File: src/rtl/crossbar_weight_loader_if.sv
// Bus bundles for crossbar_weight_loader: the packed-weight input stream and
// the single-cycle cell-programming port toward the crossbar controller.
interface weight_stream_if #(parameter int WPB = 8);
  logic               s_valid;
  logic [3*WPB-1:0]   s_data;
  logic               s_ready;

  modport master (output s_valid, output s_data, input s_ready);
  modport slave  (input s_valid, input s_data, output s_ready);
endinterface

interface cell_write_if #(parameter int IDX_W = 8);
  logic             ctrl_ready;
  logic [IDX_W-1:0] write_row;
  logic [IDX_W-1:0] write_col;
  logic [2:0]       write_data;
  logic             write_enable;

  modport master (output write_row, output write_col, output write_data,
                  output write_enable, input ctrl_ready);
  modport slave  (input write_row, input write_col, input write_data,
                  input write_enable, output ctrl_ready);
endinterface

File: src/rtl/crossbar_weight_loader.sv
// Raster-scan crossbar cell programmer fed by packed pentary weight beats.
// Optional CROSSBAR_LOADER_SKIP_ZERO_EN: zero cells are skipped and counted on skip_count.
module crossbar_weight_loader #(
  parameter int ROWS  = 256,
  parameter int COLS  = 256,
  parameter int IDX_W = 8,
  parameter int WPB   = 8
) (
  input  logic             clk,
  input  logic             reset,
  input  logic             start,
  input  logic [IDX_W-1:0] start_row,
  input  logic [IDX_W:0]   row_count,
  weight_stream_if.slave   stream,
  cell_write_if.master     wr,
  output logic             busy,
  output logic             done,
  output logic             err,
  output logic [7:0]       bad_code_count
`ifdef CROSSBAR_LOADER_SKIP_ZERO_EN
  ,
  output logic [15:0]      skip_count
`endif
);

  localparam int IW = (WPB > 1) ? $clog2(WPB) : 1;
  localparam logic [IDX_W-1:0] COL_LAST = IDX_W'(COLS - 1);
  localparam logic [IW-1:0]    IDX_LAST = IW'(WPB - 1);
  localparam logic [IDX_W+1:0] ROWS_LIM = (IDX_W+2)'(ROWS);

  localparam logic [2:0] S_IDLE  = 3'd0;
  localparam logic [2:0] S_FETCH = 3'd1;
  localparam logic [2:0] S_ISSUE = 3'd2;
  localparam logic [2:0] S_GAP   = 3'd3;
  localparam logic [2:0] S_FIN   = 3'd4;

  logic [2:0]       state;
  logic [IDX_W-1:0] row;
  logic [IDX_W-1:0] col;
  logic [IDX_W:0]   rows_left;
  logic [IW-1:0]    idx;
  logic [3*WPB-1:0] unpack;

  logic [2:0]       raw_code;
  logic [2:0]       code;
  logic             code_bad;
  logic             skip_cell;
  logic             take;
  logic             strobe;
  logic             advance;
  logic             last_col;
  logic             last_cell;
  logic [IDX_W+1:0] span;
  logic             reject;

  // The current cell's weight always sits in the low bits; the buffer shifts as cells retire.
  assign raw_code = unpack[2:0];
  assign code_bad = (raw_code > 3'd4);
  assign code     = code_bad ? 3'b010 : raw_code;

`ifdef CROSSBAR_LOADER_SKIP_ZERO_EN
  assign skip_cell = (code == 3'b010);
`else
  assign skip_cell = 1'b0;
`endif

  assign take      = (state == S_ISSUE) && (wr.ctrl_ready || skip_cell);
  assign strobe    = take && !skip_cell;
  assign advance   = (state == S_GAP) || (take && skip_cell);
  assign last_col  = (col == COL_LAST);
  assign last_cell = last_col && (rows_left == (IDX_W+1)'(1));

  assign span   = {2'b00, start_row} + {1'b0, row_count};
  assign reject = (row_count == '0) || (span > ROWS_LIM);

  assign busy           = (state == S_FETCH) || (state == S_ISSUE) || (state == S_GAP);
  assign stream.s_ready = (state == S_FETCH);

  // NOTE: the unpack buffer is pure datapath that is always loaded before use, so it carries no reset.
  always_ff @(posedge clk) begin
    if (state == S_FETCH && stream.s_valid) begin
      unpack <= stream.s_data;
    end else if (advance) begin
      unpack <= unpack >> 3;
    end
  end

  always_ff @(posedge clk) begin
    if (reset) begin
      state           <= S_IDLE;
      row             <= '0;
      col             <= '0;
      rows_left       <= '0;
      idx             <= '0;
      wr.write_row    <= '0;
      wr.write_col    <= '0;
      wr.write_data   <= '0;
      wr.write_enable <= 1'b0;
      done            <= 1'b0;
      err             <= 1'b0;
      bad_code_count  <= '0;
`ifdef CROSSBAR_LOADER_SKIP_ZERO_EN
      skip_count      <= '0;
`endif
    end else begin
      // NOTE: non-blocking updates; the advance block below deliberately overrides state set in the case.
      wr.write_enable <= 1'b0;
      done            <= 1'b0;

      case (state)
        S_IDLE: begin
          if (start) begin
            if (reject) begin
              err  <= 1'b1;
              done <= 1'b1;
            end else begin
              row            <= start_row;
              col            <= '0;
              rows_left      <= row_count;
              err            <= 1'b0;
              bad_code_count <= '0;
`ifdef CROSSBAR_LOADER_SKIP_ZERO_EN
              skip_count     <= '0;
`endif
              state          <= S_FETCH;
            end
          end
        end
        S_FETCH: begin
          if (stream.s_valid) begin
            idx   <= '0;
            state <= S_ISSUE;
          end
        end
        S_ISSUE: begin
          if (strobe) begin
            wr.write_enable <= 1'b1;
            wr.write_row    <= row;
            wr.write_col    <= col;
            wr.write_data   <= code;
            state           <= S_GAP;
          end
        end
        S_GAP:   ;
        S_FIN:   state <= S_IDLE;
        default: state <= S_IDLE;
      endcase

      if (take && code_bad) begin
        err <= 1'b1;
        if (bad_code_count != 8'hFF) bad_code_count <= bad_code_count + 8'd1;
      end

`ifdef CROSSBAR_LOADER_SKIP_ZERO_EN
      if (take && skip_cell) skip_count <= skip_count + 16'd1;
`endif

      if (advance) begin
        if (last_col) begin
          col       <= '0;
          row       <= row + 1'b1;
          rows_left <= rows_left - 1'b1;
        end else begin
          col <= col + 1'b1;
        end
        idx <= idx + 1'b1;
        if (last_cell) begin
          state <= S_FIN;
          done  <= 1'b1;
        end else if (idx == IDX_LAST) begin
          state <= S_FETCH;
        end else begin
          state <= S_ISSUE;
        end
      end
    end
  end

endmodule

File: src/flat_wrapper.sv
// flat-port wrapper written by rule: the top's interface ports become plain ports
module crossbar_weight_loader_flat 
#(
  parameter int ROWS  = 256,
  parameter int COLS  = 256,
  parameter int IDX_W = 8,
  parameter int WPB   = 8
)
  (clk, reset, start, start_row, row_count, busy, done, err, bad_code_count, stream_s_valid, stream_s_data, stream_s_ready, wr_write_row, wr_write_col, wr_write_data, wr_write_enable, wr_ctrl_ready);
  weight_stream_if #(.WPB(WPB)) stream_i ();
  cell_write_if #(.IDX_W(IDX_W)) wr_i ();
  input  logic clk;
  input  logic reset;
  input  logic start;
  input  logic [IDX_W-1:0] start_row;
  input  logic [IDX_W:0] row_count;
  output logic busy;
  output logic done;
  output logic err;
  output logic [7:0] bad_code_count;
  input wire logic [$bits(stream_i.s_valid)-1:0] stream_s_valid;
  input wire logic [$bits(stream_i.s_data)-1:0] stream_s_data;
  output wire logic [$bits(stream_i.s_ready)-1:0] stream_s_ready;
  output wire logic [$bits(wr_i.write_row)-1:0] wr_write_row;
  output wire logic [$bits(wr_i.write_col)-1:0] wr_write_col;
  output wire logic [$bits(wr_i.write_data)-1:0] wr_write_data;
  output wire logic [$bits(wr_i.write_enable)-1:0] wr_write_enable;
  input wire logic [$bits(wr_i.ctrl_ready)-1:0] wr_ctrl_ready;
  assign stream_i.s_valid = stream_s_valid;
  assign stream_i.s_data = stream_s_data;
  assign stream_s_ready = stream_i.s_ready;
  assign wr_write_row = wr_i.write_row;
  assign wr_write_col = wr_i.write_col;
  assign wr_write_data = wr_i.write_data;
  assign wr_write_enable = wr_i.write_enable;
  assign wr_i.ctrl_ready = wr_ctrl_ready;
  crossbar_weight_loader #(.ROWS(ROWS), .COLS(COLS), .IDX_W(IDX_W), .WPB(WPB)) u_core (.clk(clk), .reset(reset), .start(start), .start_row(start_row), .row_count(row_count), .stream(stream_i), .wr(wr_i), .busy(busy), .done(done), .err(err), .bad_code_count(bad_code_count));
endmodule
File: config.mk
export PLATFORM = ihp-sg13g2
export DESIGN_NAME = crossbar_weight_loader_flat
export DESIGN_NICKNAME = d
export VERILOG_FILES = /design/src/rtl/crossbar_weight_loader_if.sv /design/src/rtl/crossbar_weight_loader.sv /design/src/flat_wrapper.sv
export SDC_FILE = /design/constraint.sdc
export NUM_CORES = 1
export LEC_CHECK = 0
export BUFFER_PORTS_ARGS = -buffer_cell sg13g2_buf_2
export CAP_MARGIN = 20
export CORE_ASPECT_RATIO = 2
export CORE_MARGIN = 24
export CORE_UTILIZATION = 59
export CTS_BUF_LIST = sg13g2_buf_8
export DETAILED_ROUTE_END_ITERATION = 8
export GPL_TIMING_DRIVEN = 0
export PLACE_DENSITY_LB_ADDON = 0.15
export SLEW_MARGIN = 40
export SYNTH_ARGS = -nofsm -noshare
export SYNTH_HDL_FRONTEND = slang
export SYNTH_SLANG_ARGS = --single-unit
File: constraint.sdc
create_clock -name clk -period 2.8 [get_ports clk]
set_clock_uncertainty 0.15 [all_clocks]
set_input_delay 0.42 -clock clk [delete_from_list [all_inputs] [get_ports clk]]
set_output_delay 0.42 -clock clk [all_outputs]
set_load 0.01 [all_outputs]
Word level (Yosys, flattened, before mapping)
Cells that the tools add are included.

Word-level logic and storage cells: 99. Output and inout port bits: 32. Bits in registers: 85.

Multiplexer cells: 43. Reductions and logical operators: 22. Bitwise gates (word level): 1. Magnitude comparators: 2. Add/sub/neg operators: 6. Eq/ne operators: 12.

Operators with widths (count): 2-to-1 mux 8 bit (15); 2-to-1 mux 24 bit (2); 2-to-1 mux 9 bit (5); 2-to-1 mux 3 bit (10); adder 8 x 1 -> 8 bit, second input constant (3); nonzero test 2 bit (7); adder 8 x 9 -> 10 bit (1); > comparator 10 x 9 -> 1 bit, second input constant (1); equality test 9 x 1 -> 1 bit, second input constant (1); zero test 9 bit (1); 2-to-1 mux 1 bit (9); case mux 3 bit (3 select lines) (1); subtractor 9 x 1 -> 9 bit, second input constant (1); equality test 8 bit, second input constant (1); != test 8 bit, second input constant (1); equality test 3 x 2 -> 1 bit, second input constant (2); != test 3 x 2 -> 1 bit, second input constant (2); AND reduction 2 bit (3); logical AND 1 bit (4); AND reduction 4 bit (1); adder 3 x 1 -> 3 bit, second input constant (1); equality test 3 x 1 -> 1 bit, second input constant (1); equality test 3 bit, second input constant (1); > comparator 3 bit, second input constant (1); 9 further kinds (11).

Depth between registers and ports, before layout
Gate-level depths: netlist of run 1.

Word-level depth: 8. Mapped depth: 13. Gate-level depth less buffers: 9.

Worst setup path after synthesis of run 1
OpenSTA, ideal clock, no wires.

Path type: input -> register. Start point: input row_count[0]. End point: register u_core.bad_code_count[6]. Data required time: 2.523 ns. Stages on the path: 13. Buffers on the path: 4. Library setup time: 0.127 ns. Setup slack: 0.694 ns. Arrival: 1.829 ns. Path through: buf_16 -> nand3_1 -> a221oi_1 -> mux2_2 -> nand3b_1 -> a21o_1 -> and4_1 -> buf_8 -> a21o_2 -> buf_8 -> nand2_2 -> buf_8 -> o21ai_1.

Cells in the longest elaborated chain, start to end: 8.

RTL lines: from (decl) (line flat_wrapper.sv:16) `input logic [IDX_W:0] row_count;`; adder 8 x 9 -> 10 bit (line crossbar_weight_loader.sv:73) `assign span = {2'b00, start_row} + {1'b0, row_count};`; > comparator 10 x 9 -> 1 bit (line crossbar_weight_loader.sv:74) `assign reject = (row_count == '0) || (span > ROWS_LIM);`; logical OR 1 bit (*) (line crossbar_weight_loader.sv:74); 2-to-1 mux 8 bit (*) (line crossbar_weight_loader.sv:113) `if (reject) begin`; 2-to-1 mux 8 bit (*) (line crossbar_weight_loader.sv:112) `if (start) begin`; 2-to-1 mux 8 bit (*) (line crossbar_weight_loader.sv:110) `case (state)`; 2-to-1 mux 8 bit (line crossbar_weight_loader.sv:151) `if (bad_code_count != 8'hFF) bad_code_count <= bad_code_count + 8'd1;`; 2-to-1 mux 8 bit (*) (line crossbar_weight_loader.sv:149) `if (take && code_bad) begin`; to (signal assigned) (line crossbar_weight_loader.sv:151); to (decl) (line crossbar_weight_loader.sv:19) `output logic [7:0] bad_code_count`.

Mark *: on every way between the ends. The rest lies on a longest branch, timed or not. A chain may end at the register's enable or synchronous reset.

Final worst setup path of run 1
Start point: input row_count[0]. End point: register u_core.rows_left[6].

Cells in the longest elaborated chain, start to end: 8.

RTL lines: adder 8 x 9 -> 10 bit (line crossbar_weight_loader.sv:73); > comparator 10 x 9 -> 1 bit (line crossbar_weight_loader.sv:74); logical OR 1 bit (*) (line crossbar_weight_loader.sv:74); 2-to-1 mux 9 bit (*) (line crossbar_weight_loader.sv:113); 2-to-1 mux 9 bit (*) (line crossbar_weight_loader.sv:112); 2-to-1 mux 9 bit (*) (line crossbar_weight_loader.sv:110); 2-to-1 mux 9 bit (line crossbar_weight_loader.sv:159) `if (last_col) begin`; 2-to-1 mux 9 bit (*) (line crossbar_weight_loader.sv:158) `if (advance) begin`; to (signal assigned) (line crossbar_weight_loader.sv:119) `rows_left <= row_count;`; to (signal assigned) (line crossbar_weight_loader.sv:162) `rows_left <= rows_left - 1'b1;`; to (decl) (line crossbar_weight_loader.sv:40) `logic [IDX_W:0] rows_left;`.

Marks and branches as above.

==> results of run 1 <==
[logic make-up after synthesis]
family | synth area share (%)
AO/OA/AOI/OAI | 15.1
XOR/XNOR | 2.29
buffers and inverters | 8.52
flip-flops | 47.0
multiplexers | 1.09
other | 0.0819
AND/OR/NAND/NOR | 26.0
[cell type report]
class                      count  area, sq um  area share (%)
clock buffer                  17          401            3.75
tie                           85          617            5.78
sequential                    85         4160            39.0
inverter                      19          105           0.985
buffer                        43          650            6.08
timing repair buffer          87          751            7.03
clock inverter                11         59.9           0.561
multi-input combinational    421         3930            36.8
[path summary, 6_finish.rpt]
check                        end  slack, ns  depth (start not counted)
min reg2reg    u_core.unpack[10]       0.14                          2
min            u_core.unpack[10]       0.14                          2
max          u_core.rows_left[6]       0.51                         14
max reg2reg  u_core.rows_left[5]       0.72                         14
[through the flow]
step / area (sq um) / setup WS, ns / power [W]
2_1_floorplan: 9470 / 0.694 / 0.00220
3_3_place_gp: 10100 / 0.571 / 0.00229
3_5_place_dp: 10200 / 0.261 / 0.00232
4_1_cts: 10700 / 0.508 / 0.00309
5_1_grt: 10700 / 0.361 / 0.00320
6_report: 10700 / 0.511 / 0.00308
[state kept, by name (all words and copies together), names as in the netlist, 8 cells and up]
name,cells
u_core.bad_code_count,8
u_core.col,8
u_core.row,8
u_core.rows_left,9
u_core.unpack,24
u_core.wr.write_col,8
u_core.wr.write_row,8
[worst max-delay path, stage by stage]
cell and delay, ns:
buf_16 0.05, nand3_1 0.11, a221oi_1 0.25, mux2_2 0.24
nand3b_1 0.05, a21o_1 0.09, and4_1 0.19, buf_8 0.09
a21o_2 0.11, buf_8 0.08, nand2_2 0.11, buf_8 0.11
buf_1 0.19, o21ai_1 0.15
[layer usage]
layer / wire length [microns] / GRT usage (%)
Metal5: 3 / 0
Metal4: 1050 / 0.947
Metal3: 6970 / 11.8
Metal2: 9750 / 22.7
[report_power, final]
part / switching (W) / internal (W)
clock network: 0.000316 / 0.000453
logic: 0.000191 / 0.000154
registers: 0.0000714 / 0.00189
total: 0.000579 / 0.00250
[placed cells by master, fill, tap and decap left out, types with 9 or more instances in the layout]
master	synthesis	layout
o21ai_1	43	43
and2_1	21	21
buf_2	3	69
dfrbpq_1	85	85
buf_8	12	29
nand3_1	23	23
tiehi	1	85
a21oi_1	48	48
nor2_1	36	36
nand2_1	114	114
inv_1	18	29
buf_1	22	43
nand4_1	9	9
a22oi_1	28	28
nor3_1	16	16
==> flow_summary.ini, run 1 <==
[clock_network]
tritoncts = done
cts_root_buf = buf_8
cts_made_buffers = 17
cts-resized-gates = 0
post-cts-setup-buffers = 0
cts_hold_buf = 0
insertion_delay_ns = 0.23
cts_max_level = 4
clockBufferDepth = 2
clk_pin_slew_ns = 0.03
cts.sinks = 85

[routing]
drtIter0Drc = 280
firstDrtPassIters = 4
drc_errors = 0
vias = 4347
postRouteAntennaNets = 0
routedWlPerCell_microns = 23.2
wl_microns = 17800
viasPerCell = 5.66

[synthesis]
synth_seq_cells = 85
synth_cell_types = 40
synth_top_flop_cell = dfrbpq_1
synth_warnings = 1
synth-seq-area-share_pct = 47.0
synth_area_per_cell_sq_um = 15.6
netlist_instances = 569
synth_largest_area_cell = dfrbpq_1
synth_common_cells = nand2_1 (114), dfrbpq_1 (85), a21oi_1 (48)
yosysMostFrequentCell = nand2_1
yosysTopAreaCellShare_pct = 47.0
synthTopCellsByArea = dfrbpq_1 (47%), nand2_1 (9.3%), a21oi_1 (4.9%)
synth_area_sq_um = 8860

[timing]
hold_slack_ns = 0.138
rsz0062_at_grt = no
finalCritPeriodShare_pct = 81.8
finalCriticalPeriod_ns = 2.29
drv_fanout = 1
drv_slew = 0
setup_tns_ns = 0
max_freq_mhz = 437
hold_viol_final = 0
setup_violations = 0
worstMarginPinSlew_ns = 0.316
max-slew-margin-rel_pct = 87.4

[hold_path]
hold_class = register to register
hold_path_startpoint = u_core.unpack[10]

[power]
ir_worst_vdd_mv = 8.52
power.density_nw_per_um2 = 288
power_leakage_nw = 312

[layout]
nFillCells = 705
nets = 805
n_antenna_cell = 0
syn2layout_area_growth_pct = 20.6
utilization_pct = 72.7
drive_gt1_share_pct = 16.3
instances_no_fill = 768

[die]
core_area_sq_um = 14700
die_y_microns = 221
die_w_microns = 135
pin_count = 78
die_area_sq_um = 29800
tap_cells = 0
row_count = 45
initial_core_util_pct = 60.3

[run_status]
violations = fanout limit
status = finished, violations left

[setup_path]
arrival_ns = 2.23
worst_ep_required_time_ns = 2.74
cp-start-kind = input pin
r2r-start = u_core.state[2]
critPathLaunch = row_count[0]
cp_max_fo = 8
cp-end-kind = register
crit_type = input pin to register

[global_routing]
first_global_vias = 4427
grt_start_max_net_pins = 17
grt_pass1_wl_microns = 28300
grt_antenna_before_repair = 0
grt.total_usage_pct = 8.55
globalRouteOverflowTotal = 0

[job]
cap_violations = 0

[placed_design]
hpwl_microns = 14500
dp_cells = 740
io_buffers = 66
finalWeightedCongestion = 0.556
No activity file was read; power rests on OpenSTA's default activity.
==> inputs of run 2 (changes only) <==
- clock period: 2.8 -> 2.3 ns (I/O delays scaled with it)
==> run 2 against run 1 <==
Critical path type unchanged. Sequential cell count unchanged. Utilization increased by 0.17 points. Non-clock buffer count increased by 3. The flow still finishes with violations (fanout limit). Register-to-register slack got worse by 0.51 ns.
==> flow_summary.ini, run 2 (synthesis results as in run 1) <==
[clock_network]
cts.sinks = 85
cts_made_buffers = 17
cts_max_level = 4
clockBufferDepth = 2
tritoncts = done
insertion_delay_ns = 0.23
cts_root_buf = buf_8
clk_pin_slew_ns = 0.03

[placed_design]
place_ws_ns = -0.164
io_buffers = 66
hpwl_microns = 14500
finalWeightedCongestion = 0.556

[layout]
seq_area_sq_um = 4160
multi_input_area_sq_um = 3930
n_antenna_cell = 0
nFillCells = 704
nets = 808
syn2layout_area_growth_pct = 20.8
reg.largest.list = u_core.unpack: 24 flops, u_core.rows_left: 9 flops
layout_common_cells = nand2_1 (114), dfrbpq_1 (85), tiehi (85)
drive_gt1_share_pct = 16.5
top_register = u_core.unpack
utilization_pct = 72.9
mostFrequentLayoutCell = nand2_1
largest_register_ffs = 24

[timing]
worstMarginPinSlew_ns = 0.309
drv_fanout = 1
finalCriticalPeriod_ns = 2.17
rsz0062_at_grt = no
setup_ws_ns = 0.135
max_freq_mhz = 462
max-slew-margin-rel_pct = 87.7
finalCritPeriodShare_pct = 94.1
drv_slew = 0
setup_violations = 0
hold_viol_final = 0

[routing]
drc_errors = 0
firstDrtPassIters = 4
routedWlPerCell_microns = 23.2
postRouteAntennaNets = 0
wl_microns = 17900
viasPerCell = 5.68
drtIter0Drc = 272
vias = 4382

[setup_path]
worst_ep_required_time_ns = 2.24
reg2reg_slack_ns = 0.21
crit_path_top_delay_cell = a221oi_1
cp-start-kind = input pin
worstPathCellList = buf_16 > nand3_1 > a221oi_1 > mux2_2 > nand3b_1 > a21o_1 > and4_1 > buf_8 > a21o_2 > buf_8 > nand2_2 > buf_8 > buf_2 > o21ai_1
r2r_end = u_core.rows_left[5]
rr_worst_depth = 14
critPathLaunch = row_count[0]
r2r-start = u_core.state[2]
endpoint = u_core.rows_left[6]
cp_max_fo = 8
cp-end-kind = register
cpMostUsedCell = buf_8
slowest_delay_ns = 0.26
crit_type = input pin to register
arrival_ns = 2.11

[power]
power_leakage_nw = 311
ir_worst_vdd_mv = 10.3
power.density_nw_per_um2 = 350

[die]
die_w_microns = 135
initial_core_util_pct = 60.3
pin_count = 78
core_area_sq_um = 14700
tap_cells = 0
die_y_microns = 221
die_area_sq_um = 29800
row_count = 45

[global_routing]
grt_start_max_net_pins = 17
globalRouteOverflowTotal = 0
grt_antenna_before_repair = 0
first_global_vias = 4427
grt.total_usage_pct = 8.55
grt_pass1_wl_microns = 28300

[job]
cap_violations = 0

[run_status]
status = finished, violations left
violations = fanout limit

[hold_path]
hold_class = input pin to register
==> run 2: cell count changes in the layout (fill, tap and decap cells not counted), sizes merged <==
cell | before | now
buf | 147 | 150
==> run 2: final cells by class <==
class / instances / area share, %
repair buffers: 90 / 7.25
inverters: 19 / 0.983
flip-flops and latches: 85 / 38.9
plain buffers: 43 / 6.07
multi-input cells: 421 / 36.7
clock buffers: 17 / 3.75
tie cells: 85 / 5.76
clock inverters: 11 / 0.559
==> run 2: routing by layer <==
metal	share of wire (%)	up-vias	global-route usage (%)	wire (microns)
Metal1	-	2330	-	-
Metal2	55	1924	22.7	9840
Metal3	39	126	11.8	7020
Metal4	5.7	2	0.947	1020
Metal5	0.034	-	0	6
==> run 2: critical path: cells and delay by family <==
family | cells | cell delay (ns)
and+or+nand+nor | 4 | 0.46
muxes | 1 | 0.24
AOI/OAI and AO/OA | 4 | 0.58
buffers and inverters | 5 | 0.48
==> run 2: how the worst min path moves through the flow <==
stage,start,end,cells past startpoint
final,stream_s_data[22],u_core.unpack[22],3
after global routing,stream_s_data[22],u_core.unpack[22],3
after CTS,stream_s_data[22],u_core.unpack[22],3
after detailed placement,u_core.unpack[10],u_core.unpack[10],2
after global placement,u_core.unpack[11],u_core.unpack[11],2
after floorplan,u_core.unpack[10],u_core.unpack[10],2
==> run 2: stage by stage <==
stage | instances | TNS (ns) | hold WS, ns | area, sq um | power [W]
floorplan | 653 | 0 | 0.117 | 9470 | 0.00267
global placement | 719 | 0 | 0.127 | 10100 | 0.00278
detailed placement | 740 | -1.41 | 0.129 | 10200 | 0.00282
CTS | 768 | 0 | 0.113 | 10700 | 0.00376
global route | 771 | 0 | 0.113 | 10700 | 0.00389
finish | 771 | 0 | 0.126 | 10700 | 0.00375
==> run 2: repair_timing <==
item,in CTS,in global routing
setup buffers,0,3
endpoints found under the hold margin,0,0
hold buffers,0,0
endpoints found under the setup margin,0,8
resized for setup,0,1
==> run 2: power breakdown <==
| part | total (W) | internal, W | switching (W) |
|---|---|---|---|
| combinational | 0.000423 | 0.000188 | 0.000235 |
| clock | 0.000936 | 0.000552 | 0.000384 |
| sequential | 0.00239 | 0.00230 | 0.0000867 |
| total | 0.00375 | 0.00304 | 0.000705 |
==> inputs of run 3 (changes only) <==
- clock period: 2.3 -> 2.1 ns (I/O delays scaled with it)
==> run 3 against run 2 <==
The run still ends with fanout limit unresolved. Global-route usage about the same. Final cell count increased by 0.13%. Via count decreased by 0.41%. First-iteration DRC count increased by 11%. Register-to-register slack got worse by 0.04 ns. Power increased by 9.7%.
==> flow_summary.ini, run 3 (synthesis results as in run 1) <==
[die]
initial_core_util_pct = 60.3
die_w_microns = 135
die_y_microns = 221
row_count = 45
core_area_sq_um = 14700
pin_count = 78
die_area_sq_um = 29800
tap_cells = 0

[placed_design]
finalWeightedCongestion = 0.556
hpwl_microns = 14500
io_buffers = 66
dp_cells = 740

[routing]
viasPerCell = 5.65
wl_microns = 17800
drc_errors = 0
routedWlPerCell_microns = 23.1
drtIter0Drc = 302
firstDrtPassIters = 4
vias = 4364
postRouteAntennaNets = 0

[job]
cap_violations = 0

[setup_path]
worst_ep_required_time_ns = 2.05
crit_type = input pin to register
cp-end-kind = register
arrival_ns = 1.94
rr_worst_depth = 12
cp_max_fo = 8
cp-start-kind = input pin

[hold_path]
hold_class = input pin to register
min_path_cells = 3

[timing]
drv_slew = 0
finalCriticalPeriod_ns = 2.00
rsz0062_at_grt = no
max-slew-margin-rel_pct = 87.8
drv_fanout = 1
setup_violations = 0
finalCritPeriodShare_pct = 95.1
worstMarginPinSlew_ns = 0.306
max_freq_mhz = 501
hold_viol_final = 0

[global_routing]
grt_antenna_before_repair = 0
grtUsagemetal2_pct = 22.7
first_global_vias = 4431
grt_use_metal3_pct = 11.8
groute.layer.metal4.usage_pct = 0.947
grt.total_usage_pct = 8.55
grt_start_max_net_pins = 17
top_usage_layer = Metal2
grt_pass1_wl_microns = 28300
globalRouteOverflowTotal = 0

[layout]
reg.largest.list = u_core.unpack: 24 flops, u_core.rows_left: 9 flops
largest_register_ffs = 24
drive_gt1_share_pct = 17.1
mostFrequentLayoutCell = nand2_1
utilization_pct = 73.1
instances_no_fill = 772
syn2layout_area_growth_pct = 21.3
top_register = u_core.unpack
nFillCells = 703
n_antenna_cell = 0
nets = 809
layout_common_cells = nand2_1 (114), dfrbpq_1 (85), tiehi (85)

[clock_network]
tritoncts = done
clockBufferDepth = 2
insertion_delay_ns = 0.23
clk_pin_slew_ns = 0.03
cts_root_buf = buf_8
cts_made_buffers = 17
cts.sinks = 85
cts_max_level = 4

[run_status]
status = finished, violations left
violations = fanout limit

[power]
ir_worst_vdd_mv = 11.4
power.density_nw_per_um2 = 382
p_total_w = 0.00411
power_leakage_nw = 308
run 3: cell count changes in the layout (fill, tap and decap cells not counted), sizes merged:
cell  before  now
buf      150  151
run 3: worst max-delay path, cell delays in order:
cell and delay [ns]:
buf_8 0.06, nand3_1 0.11, a221oi_1 0.24, mux2_2 0.24, nand3b_1 0.05, a21o_1 0.09, and4_1 0.19, buf_8 0.09
a21o_2 0.11, buf_8 0.08, nand2_2 0.06, buf_8 0.09, buf_4 0.10, o21ai_1 0.11
run 3: through the flow:
stage          setup slack, ns  TNS (ns)  instance area, sq um  hold WS [ns]
2_1_floorplan           0.0989         0                  9470         0.117
3_3_place_gp           -0.0238   -0.0772                 10100         0.127
3_5_place_dp            -0.334     -4.21                 10200         0.129
4_1_cts                 0.0105         0                 10700        0.0830
5_1_grt                0.00280         0                 10700        0.0833
6_report                 0.103         0                 10700        0.0945
run 3: path summary, 6_finish.rpt:
path              slack, ns             endpoint         startpoint
hold reg to reg        0.14    u_core.unpack[10]  u_core.unpack[10]
hold / removal         0.09    u_core.unpack[22]  stream_s_data[22]
setup reg to reg       0.17  u_core.rows_left[8]    u_core.state[2]
setup / recovery       0.10  u_core.rows_left[6]       row_count[1]
run 3: repair_timing:
item | CTS | global route
gates resized for setup | 1 | 7
hold buffers | 0 | 0
pin swaps | 1 | 5
setup endpoints to repair | 8 | 18
endpoints found under the hold margin | 0 | 0
setup buffers | 1 | 3
run 3: cell type report:
cell class	instances	area [sq um]	area share [%]
multi-input combinational	421	3950	36.8
clock inverter	11	59.9	0.557
inverter	19	105	0.979
clock buffer	17	401	3.73
buffer	43	650	6.05
tie	85	617	5.74
sequential	85	4160	38.8
timing repair buffer	91	798	7.43
run 3: per-layer routing:
layer / vias up / share of wire, % / wire [microns]
Metal5: - / 0 / 0
Metal4: 0 / 6.5 / 1170
Metal1: 2328 / - / -
Metal3: 119 / 39 / 7020
Metal2: 1917 / 54 / 9660
run 3: report_power, final:
group / switching, W / internal (W)
Clock: 0.000423 / 0.000605
Sequential: 0.0000956 / 0.00252
Combinational: 0.000256 / 0.000209
